## src/rtl/sprite_pkg.sv

```systemverilog
// sprite_pkg: shared loader state encoding and default sprite texture descriptors.
package sprite_pkg;
    typedef enum logic [2:0] {IDLE, SETUP, STREAM, NEXT, FIN} state_t;
    localparam int BIRD_SRC_W = 50;
    localparam int BIRD_SRC_H = 105;
    localparam int BIRD_CROP_W = 50;
    localparam int BIRD_CROP_H = 105;
    localparam int BIRD_BASE = 0;
    localparam int PIPE_SRC_W = 80;
    localparam int PIPE_SRC_H = 500;
    localparam int PIPE_CROP_W = 80;
    localparam int PIPE_CROP_H = 50;
    localparam int PIPE_BASE = 0;
    localparam int GROUND_SRC_W = 64;
    localparam int GROUND_SRC_H = 150;
    localparam int GROUND_CROP_W = 32;
    localparam int GROUND_CROP_H = 150;
    localparam int GROUND_BASE = 0;
    localparam logic [15:0] TRANSPARENT_COLOR = 16'h07E0;
endpackage

```

## src/rtl/sprite_tex_if.sv

```systemverilog
// sprite_tex_if: pixel stream in and texture RAM write bus out of the loader.
interface sprite_tex_if #(parameter int NUM_CH = 3, parameter int DATA_W = 16, parameter int ADDR_W = 16);
    logic in_valid;
    logic [DATA_W-1:0] in_data;
    logic in_ready;
    logic wr_en;
    logic [NUM_CH-1:0] wr_sel;
    logic [ADDR_W-1:0] wr_addr;
    logic [DATA_W-1:0] wr_data;
    modport master (output in_valid, in_data, input in_ready, wr_en, wr_sel, wr_addr, wr_data);
    modport slave (input in_valid, in_data, output in_ready, wr_en, wr_sel, wr_addr, wr_data);
endinterface

```

## src/rtl/tex_addr_gen.sv

```systemverilog
// tex_addr_gen: column/row walk over the source image with crop-window test and packed row base.
module tex_addr_gen #(
    parameter int DIM_W = 10,
    parameter int ADDR_W = 16
) (
    input  logic              bird_load_clk,
    input  logic              rst_n,
    input  logic              load,
    input  logic              step,
    input  logic [DIM_W-1:0]  eff_w,
    input  logic [DIM_W-1:0]  eff_h,
    input  logic [DIM_W-1:0]  src_w,
    input  logic [DIM_W-1:0]  src_h,
    input  logic [ADDR_W-1:0] base,
    output logic [ADDR_W-1:0] addr,
    output logic              in_win,
    output logic              last
);
    logic [DIM_W-1:0] col_q, col_d, row_q, row_d;
    logic [DIM_W-1:0] ew_q, ew_d, eh_q, eh_d, sw_q, sw_d, sh_q, sh_d;
    logic [ADDR_W-1:0] row_base_q, row_base_d;
    logic eol;

    always_ff @(posedge bird_load_clk or negedge rst_n) begin
        if (!rst_n) begin
            col_q <= '0;
            row_q <= '0;
            ew_q <= '0;
            eh_q <= '0;
            sw_q <= '0;
            sh_q <= '0;
            row_base_q <= '0;
        end else begin
            col_q <= col_d;
            row_q <= row_d;
            ew_q <= ew_d;
            eh_q <= eh_d;
            sw_q <= sw_d;
            sh_q <= sh_d;
            row_base_q <= row_base_d;
        end
    end

    // row_base advances by the stored width so the RAM image is packed without a multiplier
    always_comb begin
        eol = col_q == sw_q - 1'b1;
        col_d = load ? '0 : step ? (eol ? '0 : col_q + 1'b1) : col_q;
        row_d = load ? '0 : (step && eol) ? row_q + 1'b1 : row_q;
        row_base_d = load ? base : (step && eol) ? row_base_q + ADDR_W'(ew_q) : row_base_q;
        ew_d = load ? eff_w : ew_q;
        eh_d = load ? eff_h : eh_q;
        sw_d = load ? src_w : sw_q;
        sh_d = load ? src_h : sh_q;
    end

    assign addr = row_base_q + ADDR_W'(col_q);
    assign in_win = (col_q < ew_q) && (row_q < eh_q);
    assign last = eol && (row_q == sh_q - 1'b1);
endmodule

```

## src/rtl/sprite_tex_loader.sv

```systemverilog
// sprite_tex_loader: walks channel descriptors, crops each streamed image and writes it to its texture RAM.
module sprite_tex_loader
    import sprite_pkg::*;
#(
    parameter int NUM_CH = 3,
    parameter int DATA_W = 16,
    parameter int DIM_W = 10,
    parameter int ADDR_W = 16
) (
    input  logic                     bird_load_clk,
    input  logic                     rst_n,
    input  logic                     start,
    input  logic                     abort,
    input  logic [NUM_CH-1:0]        ch_enable,
    input  logic [NUM_CH*DIM_W-1:0]  ch_src_w,
    input  logic [NUM_CH*DIM_W-1:0]  ch_src_h,
    input  logic [NUM_CH*DIM_W-1:0]  ch_crop_w,
    input  logic [NUM_CH*DIM_W-1:0]  ch_crop_h,
    input  logic [NUM_CH*ADDR_W-1:0] ch_base,
    sprite_tex_if.slave              bus,
    output logic                     busy,
    output logic                     done,
    output logic [NUM_CH-1:0]        ch_loaded,
    output logic [1:0]               cur_ch
);
    state_t state_q, state_d;
    logic [1:0] ch_idx_q, ch_idx_d;
    logic [NUM_CH-1:0] ch_loaded_q, ch_loaded_d;
    logic wr_en_q, wr_en_d;
    logic [NUM_CH-1:0] wr_sel_q, wr_sel_d;
    logic [ADDR_W-1:0] wr_addr_q, wr_addr_d;
    logic [DATA_W-1:0] wr_data_q, wr_data_d;
    logic [DIM_W-1:0] src_w, src_h, crop_w, crop_h, eff_w, eff_h;
    logic [ADDR_W-1:0] base, gen_addr;
    logic skip, accept, in_win, last;

    assign src_w = ch_src_w[ch_idx_q*DIM_W +: DIM_W];
    assign src_h = ch_src_h[ch_idx_q*DIM_W +: DIM_W];
    assign crop_w = ch_crop_w[ch_idx_q*DIM_W +: DIM_W];
    assign crop_h = ch_crop_h[ch_idx_q*DIM_W +: DIM_W];
    assign base = ch_base[ch_idx_q*ADDR_W +: ADDR_W];
    assign eff_w = crop_w < src_w ? crop_w : src_w;
    assign eff_h = crop_h < src_h ? crop_h : src_h;
    assign skip = !ch_enable[ch_idx_q] || src_w == '0 || src_h == '0;

    tex_addr_gen #(.DIM_W(DIM_W), .ADDR_W(ADDR_W)) u_addr_gen (
        .bird_load_clk(bird_load_clk),
        .rst_n(rst_n),
        .load(state_q == SETUP),
        .step(accept),
        .eff_w(eff_w),
        .eff_h(eff_h),
        .src_w(src_w),
        .src_h(src_h),
        .base(base),
        .addr(gen_addr),
        .in_win(in_win),
        .last(last)
    );

    always_ff @(posedge bird_load_clk or negedge rst_n) begin
        if (!rst_n) begin
            state_q <= IDLE;
            ch_idx_q <= '0;
            ch_loaded_q <= '0;
            wr_en_q <= 1'b0;
            wr_sel_q <= '0;
            wr_addr_q <= '0;
            wr_data_q <= '0;
        end else begin
            state_q <= state_d;
            ch_idx_q <= ch_idx_d;
            ch_loaded_q <= ch_loaded_d;
            wr_en_q <= wr_en_d;
            wr_sel_q <= wr_sel_d;
            wr_addr_q <= wr_addr_d;
            wr_data_q <= wr_data_d;
        end
    end

    // abort beats every state but IDLE, where it also masks a simultaneous start
    always_comb begin
        state_d = state_q;
        ch_idx_d = ch_idx_q;
        ch_loaded_d = ch_loaded_q;
        if (state_q == IDLE) begin
            if (start && !abort) begin
                state_d = SETUP;
                ch_idx_d = '0;
                ch_loaded_d = '0;
            end
        end else if (abort) begin
            state_d = IDLE;
        end else begin
            case (state_q)
                SETUP: state_d = skip ? NEXT : STREAM;
                STREAM: begin
                    if (accept && last) begin
                        state_d = NEXT;
                        ch_loaded_d[ch_idx_q] = 1'b1;
                    end
                end
                NEXT: begin
                    if (ch_idx_q == 2'(NUM_CH - 1)) begin
                        state_d = FIN;
                    end else begin
                        state_d = SETUP;
                        ch_idx_d = ch_idx_q + 1'b1;
                    end
                end
                default: state_d = IDLE;
            endcase
        end
    end

    always_comb begin
        bus.in_ready = state_q == STREAM && !abort;
        accept = bus.in_valid && bus.in_ready;
        wr_en_d = accept && in_win;
        wr_sel_d = wr_en_d ? NUM_CH'(1) << ch_idx_q : '0;
        wr_addr_d = wr_en_d ? gen_addr : wr_addr_q;
        wr_data_d = wr_en_d ? bus.in_data : wr_data_q;
    end

    assign bus.wr_en = wr_en_q;
    assign bus.wr_sel = wr_sel_q;
    assign bus.wr_addr = wr_addr_q;
    assign bus.wr_data = wr_data_q;
    assign busy = state_q != IDLE;
    assign done = state_q == FIN;
    assign ch_loaded = ch_loaded_q;
    assign cur_ch = busy ? ch_idx_q : 2'd0;
endmodule

```

## src/flat_wrapper.sv

```systemverilog
// flat-port wrapper written by rule: the top's interface ports become plain ports
module sprite_tex_loader_flat import sprite_pkg::*;
#(
    parameter int NUM_CH = 3,
    parameter int DATA_W = 16,
    parameter int DIM_W = 10,
    parameter int ADDR_W = 16
)
  (bird_load_clk, rst_n, start, abort, ch_enable, ch_src_w, ch_src_h, ch_crop_w, ch_crop_h, ch_base, busy, done, ch_loaded, cur_ch, bus_in_valid, bus_in_data, bus_in_ready, bus_wr_en, bus_wr_sel, bus_wr_addr, bus_wr_data);
  sprite_tex_if #(.NUM_CH(NUM_CH), .DATA_W(DATA_W), .ADDR_W(ADDR_W)) bus_i ();
  input  logic bird_load_clk;
  input  logic rst_n;
  input  logic start;
  input  logic abort;
  input  logic [NUM_CH-1:0] ch_enable;
  input  logic [NUM_CH*DIM_W-1:0] ch_src_w;
  input  logic [NUM_CH*DIM_W-1:0] ch_src_h;
  input  logic [NUM_CH*DIM_W-1:0] ch_crop_w;
  input  logic [NUM_CH*DIM_W-1:0] ch_crop_h;
  input  logic [NUM_CH*ADDR_W-1:0] ch_base;
  output logic busy;
  output logic done;
  output logic [NUM_CH-1:0] ch_loaded;
  output logic [1:0] cur_ch;
  input wire logic [$bits(bus_i.in_valid)-1:0] bus_in_valid;
  input wire logic [$bits(bus_i.in_data)-1:0] bus_in_data;
  output wire logic [$bits(bus_i.in_ready)-1:0] bus_in_ready;
  output wire logic [$bits(bus_i.wr_en)-1:0] bus_wr_en;
  output wire logic [$bits(bus_i.wr_sel)-1:0] bus_wr_sel;
  output wire logic [$bits(bus_i.wr_addr)-1:0] bus_wr_addr;
  output wire logic [$bits(bus_i.wr_data)-1:0] bus_wr_data;
  assign bus_i.in_valid = bus_in_valid;
  assign bus_i.in_data = bus_in_data;
  assign bus_in_ready = bus_i.in_ready;
  assign bus_wr_en = bus_i.wr_en;
  assign bus_wr_sel = bus_i.wr_sel;
  assign bus_wr_addr = bus_i.wr_addr;
  assign bus_wr_data = bus_i.wr_data;
  sprite_tex_loader #(.NUM_CH(NUM_CH), .DATA_W(DATA_W), .DIM_W(DIM_W), .ADDR_W(ADDR_W)) u_core (.bird_load_clk(bird_load_clk), .rst_n(rst_n), .start(start), .abort(abort), .ch_enable(ch_enable), .ch_src_w(ch_src_w), .ch_src_h(ch_src_h), .ch_crop_w(ch_crop_w), .ch_crop_h(ch_crop_h), .ch_base(ch_base), .bus(bus_i), .busy(busy), .done(done), .ch_loaded(ch_loaded), .cur_ch(cur_ch));
endmodule
```

## config.mk

```make
export PLATFORM = asap7
export DESIGN_NAME = sprite_tex_loader_flat
export DESIGN_NICKNAME = d
export VERILOG_FILES = /design/src/rtl/sprite_pkg.sv /design/src/rtl/sprite_tex_if.sv /design/src/rtl/tex_addr_gen.sv /design/src/rtl/sprite_tex_loader.sv /design/src/flat_wrapper.sv
export SDC_FILE = /design/constraint.sdc
export NUM_CORES = 1
export LEC_CHECK = 0
export BUFFER_PORTS_ARGS = -buffer_cell BUFx2_ASAP7_75t_R
export CORE_ASPECT_RATIO = 0.75
export CORE_MARGIN = 0.5
export CORE_UTILIZATION = 45
export CORNER = TC
export DETAILED_ROUTE_END_ITERATION = 16
export PLACE_DENSITY = 0.72
export SYNTH_ARGS = -nofsm -noshare
export SYNTH_HDL_FRONTEND = slang
export SYNTH_SLANG_ARGS = --single-unit
```

## constraint.sdc

```tcl
# times in ps, capacitances in fF
create_clock -name bird_load_clk -period 385 [get_ports bird_load_clk]
set_input_delay 0 -clock bird_load_clk [delete_from_list [all_inputs] [get_ports bird_load_clk]]
set_output_delay 0 -clock bird_load_clk [all_outputs]
set_load 5 [all_outputs]
```

Yosys cells after proc, flatten, opt, wreduce, memory -nomap -nowiden:

Index checks and enable logic that the tools add are counted.

* add/subtract/negate cells: 7
* $mul: 1
* magnitude comparators: 6
* equal/unequal tests: 11
* shift operators: 6
* multiplexer cells: 32
* bitwise gates (word level): 1
* reductions and logical operators: 25

Operators with widths (number)
* indexed part select 30 x 7 -> 10 bit: 4
* two-way mux 10 bit: 7
* indexed part select 48 x 7 -> 16 bit: 1
* less-than comparator 10 bit: 4
* two-way mux 3 bit: 11
* adder 16 x 10 -> 16 bit: 2
* two-way mux 16 bit: 2
* adder 10 x 1 -> 10 bit (second input constant): 2
* equality test 10 bit: 2
* zero test 10 bit: 2
* subtractor 10 x 1 -> 10 bit (second input constant): 2
* two-way mux 2 bit: 6
* nonzero test 2 bit: 5
* logical AND 1 bit: 9
* one-hot mux 3 bit (3 select lines): 1
* AND reduction 4 bit: 2
* equality test 3 x 2 -> 1 bit (second input constant): 2
* multiplier 2 x 3 -> 5 bit (second input constant): 1
* inequality test 2 x 1 -> 1 bit (second input constant): 2
* inequality test 4 x 2 -> 1 bit (second input constant): 1
* equality test 3 x 1 -> 1 bit (second input constant): 1
* equality test 3 bit (second input constant): 1
* zero test 3 bit: 1
* less-than comparator 2 x 3 -> 1 bit (second input constant): 1
* other kinds (13): 17

* flip-flop bits (word level): 120
* bits of input ports: 192
* output and inout port bits: 44
* logic and storage cells: 103

Depth between registers and ports, before layout:

Gate-level depths: netlist (run 1).

* depth after elaboration: 9
* depth in mapped cells: 14
* gate-level depth less buffers: 13

Hierarchy:

Synthesis (run 1) repeated with hierarchy kept, for this count alone.

* cell total of the unflattened synthesis: 1088
* area total of the unflattened synthesis: 141.105 um^2

By module, submodules not included
* tex_addr_gen: instances 1, cells an instance 569, area each 80.030 um^2, sequential area each 28.810 um^2
* sprite_tex_loader: instances 1, cells an instance 519, area each 61.076 um^2, sequential area each 16.680 um^2

Least setup slack after synthesis (run 1):

OpenSTA, ideal clock, no wires.

* kind: reg2reg
* from: register u_core.u_addr_gen.row_base_q[0]
* to: register u_core.u_addr_gen.row_base_q[9]
* library setup time: 26.2 ps
* arrival: 409.8 ps
* required time: 358.8 ps
* setup slack: -51.1 ps
* cell stages (with the launch flop): 14
* path buffers: 0
* clock period less this slack: 436.1 ps
* cell sequence: DFFASRHQNx1 > NOR2x1 > FAx1 > INVx1 > FAx1 > MAJx2 > MAJx2 > MAJx2 > MAJx2 > MAJx2 > MAJx2 > XNOR2x2 > AO21x1 > AOI22x1

* longest elaborated chain between the ends: 3

RTL lines
* from (decl): RTL line tex_addr_gen.sv:21 `logic [ADDR_W-1:0] row_base_q, row_base_d;`
* from (signal assigned): RTL line tex_addr_gen.sv:40 `row_base_q <= row_base_d;`
* adder 16 x 10 -> 16 bit: RTL line tex_addr_gen.sv:49 `row_base_d = load ? base : (step && eol) ? row_base_q + ADDR_W'(ew_q) : row_base_q;`
* two-way mux 16 bit (2 in series): RTL line tex_addr_gen.sv:49

Every way passes these cells. The select of a mux whose other input is x is not followed.
A chain may end at the register's enable or synchronous reset.

Worst setup path in the final report (run 1):

* from: register u_core.u_addr_gen.row_base_q[0]
* to: register u_core.wr_addr_q[9], in the netlist u_core.bus.wr_addr[9]

* longest elaborated chain between the ends: 1

RTL lines
* adder 16 x 10 -> 16 bit: RTL line tex_addr_gen.sv:56 `assign addr = row_base_q + ADDR_W'(col_q);`
* to (signal assigned): RTL line sprite_tex_loader.sv:76 `wr_addr_q <= wr_addr_d;`
* to (decl): RTL line sprite_tex_loader.sv:31 `logic [ADDR_W-1:0] wr_addr_q, wr_addr_d;`

Every way passes these cells.

==> impl_results.md, run 1 <==
* Status: finished, violations left
* Failing checks: negative setup slack
* Final nets at 1966
* Clock network fraction of total power at 11.9%
* Sw Ratio at 40.3%
* H-tree levels at 4
* Max FO, Critical Path at 2
* Cells after synthesis at 1067
* Psw at 1.38 mW
* Setup TNS Final at -1042 ps
* R2R setup slack at -45 ps
* Fmax at 2.32 GHz
* Vias/cell at 7.22
* Post-DP HPWL at 2.81 mm
* Tmin final at 430 ps
* Clk slew on worst S/H paths at 15 ps
* Post-Syn Area at 140 µm²
* # setup viols final at 59
* Share of layout cells above drive strength 1 at 54.9%
* Max Cap Viol at 0
* Total chip power at 3.43 mW
* Sequential cell area at 45.5 µm²
* Ys Warns at 1
* Worst-skew pair later-pin latency at 86 ps
* GRT Total Usage at 13.8%
* 1st-pass router iterations at 4
* CTS tree: built
* Global-route wire length before repair at 6.16 mm
* P_int at 2.05 mW
* Fillers at 1542
* Place WS at -48.8 ps
* Final ANT Viol Nets at 0
* RSZ-0062 raised after global routing: yes
* Hold Crit Class: primary input to asynchronous set/reset pin
* Pwr/cell area at 16900 nW/µm²
* Yosys cell types at 49
* Worst endpoint required time at 450 ps
* Crit Path Class: flip-flop to flip-flop
* CTS root buf: BUFx4
* Initial Util at 45.6%
* Final Util at 66.0%
* Vias at 13.7k
* Hold Fails Final Rpt at 0
* Pin count of the biggest net entering global routing at 56
* Worst slew pin tran at 169 ps
* Clock buffer depth at 2
* Routed len/inst at 2.13 µm
* Reg2Reg Depth at 14
* PortBufs at 235
* Top-Level Pins at 236
* Worst VDD drop at 6550 µV
* Seq cells post-synth at 120
* Tcrit/Tclk final at 112%
* Register area share after synthesis at 32.5%
* Instance area after placement at 175 µm²
* CP endpoint kind: flip-flop
* Vias in the first global route at 12.6k
* Relative slew slack at 47.1%
* Remaining Overflow, GRT at 0
* Setup ws final at -45.2 ps
* GPL Wtd Cong at 0.592
* # rows at 56
* Ys async rst share at 100%
* Post-route design area at 203 µm²
* Reg power frac at 20.3%
* P&R area growth vs syn at 44.7%
* Final number of max-transition violations at 0
* Leakage power at 176 nW
* Setup crit start: u_core.u_addr_gen.row_base_q[0]
* Die area at 348 µm²
* Sink Count at 120
* Die Wd at 21.4 µm
* Clk_skew at 7.09 ps
* Diodes inserted at 0
* Comb pwr share at 67.7%
* Total wire length at 4.03 mm
* Total CTS buffers at 17
* Core box area at 307 µm²
* Ys flop type: DFFASRHQNx1
* DR iter-0 viols at 339
* RR Startpoint: u_core.u_addr_gen.row_base_q[0]
* Multi-input logic area at 84.9 µm²
* # DRC at 0
* CP arrival at 495 ps
* Mean Syn Cell Area at 0.131 µm²
* Startpoint type of the worst setup path: flip-flop
* Die Height at 16.3 µm
critical path, cell delays in order, from the launching register on:
cell and delay [ps]:
DFFASRHQNx1 63, BUFx3 27, NOR2x2 13, FAx1 23
INVx1 20, FAx1 28, MAJx2 36, MAJx2 29
MAJx2 28, MAJx2 29, MAJx2 29, MAJx2 28
XNOR2x2 26, AND3x1 19, AOI21x1 12
synthesized netlist by cell type (all sizes together), types with 28 or more instances:
cell type  count  area (µm²)
XNOR2         42        6.75
OR3           28        2.45
DFFASRHQN    120        45.5
AND2          90        7.93
INV          112        4.94
NAND2         42        3.79
AOI21         28        3.27
NOR2          33        2.89
AO21         125        10.9
AO22          46        6.08
OA21          34        3.47
BUF           77        6.27
AND3          74        6.56
stage by stage:
| step | instances | hold WS (ps) |
|---|---|---|
| 2_1_floorplan | 1186 | -21.2 |
| 3_3_place_gp | 1607 | 15.7 |
| 3_5_place_dp | 1607 | 17.7 |
| 4_1_cts | 1864 | 0.0684 |
| 5_1_grt | 1891 | 0.650 |
| 6_report | 1891 | 1.22 |
routing by layer:
metal	vias up	wire length, µm	part of all wire (%)	track usage, %
M3	1081	1920	48	26.9
M4	213	515	13	3.61
M6	0	1	0.025	0
M5	2	138	3.4	2.99
M7	-	0	0	0
M1	5040	-	-	-
M2	7324	1460	36	34.1
worst paths after layout:
check / endpoint
setup / recovery: u_core.bus.wr_addr[9]
hold / removal: u_core.ch_idx_q[1]
setup reg to reg: u_core.bus.wr_addr[9]
hold reg to reg: u_core.bus.wr_addr[6]
max in group asynchronous: u_core.bus.wr_addr[0]
min in group bird_load_clk: u_core.u_addr_gen.eh_q[8]
registers in the layout (all words and copies together) (netlist names), 2 cells and up:
signal,flops
u_core.ch_loaded,3
u_core.u_addr_gen.eh_q,10
u_core.state_q,3
u_core.u_addr_gen.row_q,10
u_core.u_addr_gen.sw_q,10
u_core.bus.wr_sel,3
u_core.u_addr_gen.ew_q,10
u_core.u_addr_gen.row_base_q,16
u_core.u_addr_gen.sh_q,10
u_core.bus.wr_addr,16
u_core.ch_idx_q,2
u_core.bus.wr_data,16
u_core.u_addr_gen.col_q,10
cell type report:
cell class	instances	share of cell area, %
multi-input cells	759	41.9
repair buffers	639	26.4
flip-flops and latches	120	22.4
tie cells	120	2.59
inverters	112	2.52
clock buffers	24	2.32
well taps	112	1.61
clock inverters	5	0.194
power by group through the flow:
stage | Combinational [mW] | Sequential, mW | Clock (mW)
5_1_grt | 2.40 | 0.706 | 0.426
3_3_place_gp | 2.07 | 0.699 | 0
3_5_place_dp | 2.08 | 0.701 | 0
2_1_floorplan | 1.62 | 0.683 | 0
6_report | 2.32 | 0.697 | 0.409
4_1_cts | 2.25 | 0.695 | 0.411
cell families (layout without fill, tap and decap cells):
logic type / after synthesis / in the layout / share of synthesized area [%]
and+or+nand+nor: 322 / 324 / 20.8
xor gates and xnor gates: 59 / 59 / 6.76
other: 1 / 120 / 0.0312
buffers and inverters: 189 / 780 / 8.00
AOI/OAI and AO/OA: 349 / 349 / 29.1
DFF: 120 / 120 / 32.5
adders and majority gates: 27 / 27 / 2.79
cell usage in the layout (no fill, tap or decap), types with 16 or more instances in the layout:
| master | n |
|---|---|
| BUFx2 | 440 |
| BUFx3 | 147 |
| AO21x1 | 125 |
| DFFASRHQNx1 | 120 |
| TIEHIx1 | 120 |
| INVx1 | 105 |
| AND2x2 | 81 |
| AND3x1 | 67 |
| XNOR2x2 | 41 |
| NAND2x1 | 40 |
| BUFx6f | 39 |
| OA21x2 | 34 |
| AO22x1 | 30 |
| NOR2x1 | 29 |
| AOI21x1 | 28 |
| OR3x1 | 27 |
| MAJx2 | 22 |
| AOI22x1 | 22 |
| OR2x2 | 22 |
| BUFx10 | 21 |
| OA211x2 | 18 |
| XOR2x2 | 17 |
| AO22x2 | 16 |
repair_timing:
item | 4_1_cts | 5_1_grt
endpoints found under the setup margin | 65 | 72
pin swaps | 64 | 57
resized for setup | 55 | 33
setup buffers | 22 | 15
hold buffers | 195 | 15
cloned | 11 | 4
endpoints found under the hold margin | 132 | 13
Power figures use the tool's default switching activity.
==> run 2, diff against run 1 <==
--- a/config.mk
+++ b/config.mk
@@ -12,6 +12,9 @@
 export CORNER = TC
 export DETAILED_ROUTE_END_ITERATION = 16
 export PLACE_DENSITY = 0.72
+export REMOVE_ABC_BUFFERS = 1
 export SYNTH_ARGS = -nofsm -noshare
 export SYNTH_HDL_FRONTEND = slang
+export SYNTH_HIERARCHICAL = 1
+export SYNTH_MINIMUM_KEEP_SIZE = 0
 export SYNTH_SLANG_ARGS = --single-unit
==> impl_results.md, run 2 <==
* Top-count cell post-synth: AO21x1
* CTS root buf: BUFx4
* Pwr/cell area at 16600 nW/µm² (-1.6%)
* Initial Util at 45.8% (+0.21 points)
* Ys async rst share at 100% (unchanged)
* Worst slew pin tran at 226 ps (+57.0 ps)
* Share of Yosys cell area claimed by the top area cell type at 32.2% (-0.23 points)
* # rows at 56 (unchanged)
* Vias/cell at 6.70 (-7.3%)
* Ys Warns at 34 (+33)
* CP endpoint kind: flip-flop
* Remaining Overflow, GRT at 0 (unchanged)
* Seq cells post-synth at 120 (unchanged)
* Startpoint type of the worst setup path: flip-flop
* Grt M4 use at 2.55% (-1.1 points)
* Global-route wire length before repair at 5.46 mm (-11%)
* Commonest non-fill, non-tap cells in the layout: BUFx2, AO21x1, BUFx3
* Total wire length at 3.46 mm (-14%)
* Ys flop type: DFFASRHQNx1
* Die area at 350 µm² (+0.67%)
* Sink Count at 120 (unchanged)
* Crit Path Class: flip-flop to flip-flop
* Hold Crit Class: primary input to flip-flop
* Max FO, Critical Path at 20 (+18)
* Commonest non-fill, non-tap cell in the layout: BUFx2
* Cells after synthesis at 1088 (+2.0%)
* Place WS at -42.2 ps (+6.58 ps)
* Tmin final at 428 ps (-2.37 ps)
* GRT Total Usage at 12.0% (-1.9 points)
* Diodes inserted at 0 (unchanged)
* Setup ws final at -42.8 ps (+2.37 ps)
* Max Cap Viol at 0 (unchanged)
* Yosys cell types at 49 (unchanged)
* Final ANT Viol Nets at 0 (unchanged)
* Cell family with most CP delay: compound AO/OA/AOI/OAI gates
* Fmax at 2.34 GHz (+0.55%)
* Status: finished, violations left
* GPL Wtd Cong at 0.555 (-6.3%)
* Die Wd at 21.4 µm (+0.34%)
* Worst-skew pair later-pin latency at 83 ps (-3 ps)
* RSZ-0062 raised after global routing: yes
* Post-Syn Area at 141 µm² (+0.72%)
* Hold Fails Final Rpt at 0 (unchanged)
* Busiest metal layer after global routing: M2
* CP Cell Sequence: BUFx6f, BUFx6f, AND2x2, AO21x1, AO22x1, XNOR2x2, OA211x2, AO21x2, AO21x2, OR2x2, OA21x2, AND2x2, AO21x1
* Final nets at 1911 (-2.8%)
* Post-synth top cells: AO21x1, AND2x2, DFFASRHQNx1
* Mean Syn Cell Area at 0.130 µm² (-1.2%)
* Clk slew on worst S/H paths at 15 ps (about the same)
* Top-Level Pins at 236 (unchanged)
* M3 Resource Use GR at 22.6% (-4.2 points)
* Main area contributors after synthesis: DFFASRHQNx1, AO21x1, AND2x2, XNOR2x2, AO22x1
* Worst VDD drop at 4860 µV (-26%)
* Total CTS buffers at 17 (unchanged)
* Cell taking the most area after synthesis: DFFASRHQNx1
* Relative slew slack at 29.3% (-18 points)
* Setup TNS Final at -1469 ps (-427 ps)
* Post-route design area at 198 µm² (-2.2%)
* H-tree levels at 4 (unchanged)
* Clk_skew at 5.65 ps (-1.44 ps)
* Register area share after synthesis at 32.2% (-0.23 points)
* # setup viols final at 83 (+41%)
* Share of layout cells above drive strength 1 at 57.5% (+2.6 points)
* P&R area growth vs syn at 40.4%
* Final number of max-transition violations at 0 (unchanged)
* CP Buf/Inv Count at 2 (unchanged)
* Tcrit/Tclk final at 111% (-0.62 points)
* Core box area at 308 µm² (+0.27%)
* Leakage power at 173 nW (-1.9%)
* Failing checks: negative setup slack
* CP max stage delay at 66 ps (+3 ps)
* Die Height at 16.3 µm (+0.33%)
* Post-DP HPWL at 2.49 mm (-11%)
* Worst endpoint required time at 459 ps (+10 ps)
* Routed len/inst at 1.88 µm (-12%)
* Instance area after placement at 174 µm² (-0.51%)
* PortBufs at 235 (unchanged)
* Vias in the first global route at 11.5k (-9.3%)
* Slowest-stage cell, CP: DFFASRHQNx1
* Hold WS at 3.51 ps (+2.29 ps)
* M2 Resource Use GR at 31.3% (-2.9 points)
* # DRC at 0 (unchanged)
* Clock buffer depth at 2 (unchanged)
* Pin count of the biggest net entering global routing at 77 (+38%)
* DR iter-0 viols at 184 (-46%)
* CTS tree: built
* 1st-pass router iterations at 4 (unchanged)
* CP arrival at 502 ps (+7 ps)
* Vias at 12.3k (-9.7%)
run 2: metal layers:
metal | routed length (µm) | share of wire, %
M7 | 0 | 0
M6 | 0 | 0
M5 | 65 | 1.9
M4 | 404 | 12
M3 | 1550 | 45
M2 | 1440 | 42
run 2: what timing repair did:
action,4_1_cts,5_1_grt
hold buffers,159,0
gates cloned,9,0
pin swaps,76,29
setup buffers,19,3
endpoints found under the hold margin,109,0
endpoints found under the setup margin,80,91
gates resized for setup,78,21
run 2: cell families after synthesis:
group / Yosys count / synth area share, %
xor+xnor: 89 / 10.2
flops: 120 / 32.2
fa+ha+maj: 36 / 3.50
compound gates: 311 / 23.6
other cells: 2 / 0.0620
simple gates: 338 / 21.9
buf+inv: 192 / 8.50
run 2: path summary, 6_finish.rpt:
kind / from / end / slack [ps] / depth (start not counted)
setup / recovery: u_core/ch_idx_q[1] / u_core/u_addr_gen/ew_q[3] / -43 / 13
hold / removal: ch_src_h[12] / u_core/u_addr_gen/sh_q[2] / 4 / 5
setup reg to reg: u_core/ch_idx_q[1] / u_core/u_addr_gen/ew_q[3] / -43 / 13
hold reg to reg: u_core/ch_loaded[0] / u_core/ch_loaded[0] / 59 / 1
max in group asynchronous: rst_n / u_core/u_addr_gen/row_base_q[1] / 309 / 5
min in group asynchronous: rst_n / u_core/u_addr_gen/eh_q[1] / 4 / 6
run 2: tightest hold or removal path, stage by stage:
cell and delay [ps]:
BUFx2 15, BUFx2 17, AO22x2 26, BUFx3 21, AO21x1 20
run 2: layout make-up:
type | count | area, µm²
repair buffers | 569 | 47.0
clock buffers | 29 | 5.34
fillers | 1545 | 110
clock inverters | 3 | 0.233
well taps | 112 | 3.27
flip-flops and latches | 120 | 45.5
multi-input cells | 777 | 86.5
inverters | 111 | 5.12
tie cells | 120 | 5.25
run 2: report_power, final:
| part | leakage (nW) | switching, mW | total [mW] | internal (mW) |
|---|---|---|---|---|
| registers | 19.3 | 0.106 | 0.626 | 0.520 |
| clock network | 8.05 | 0.154 | 0.436 | 0.282 |
| logic | 145 | 1.00 | 2.23 | 1.23 |
| total | 173 | 1.26 | 3.30 | 2.03 |
run 2: through the flow:
step | std cells | power (mW) | utilization, %
floorplan | 1125 | 2.19 | -
global placement | 1622 | 2.68 | 56.5
detailed placement | 1622 | 2.70 | 56.5
CTS | 1841 | 3.29 | 64.0
global route | 1841 | 3.42 | 64.4
finish | 1841 | 3.30 | 64.4
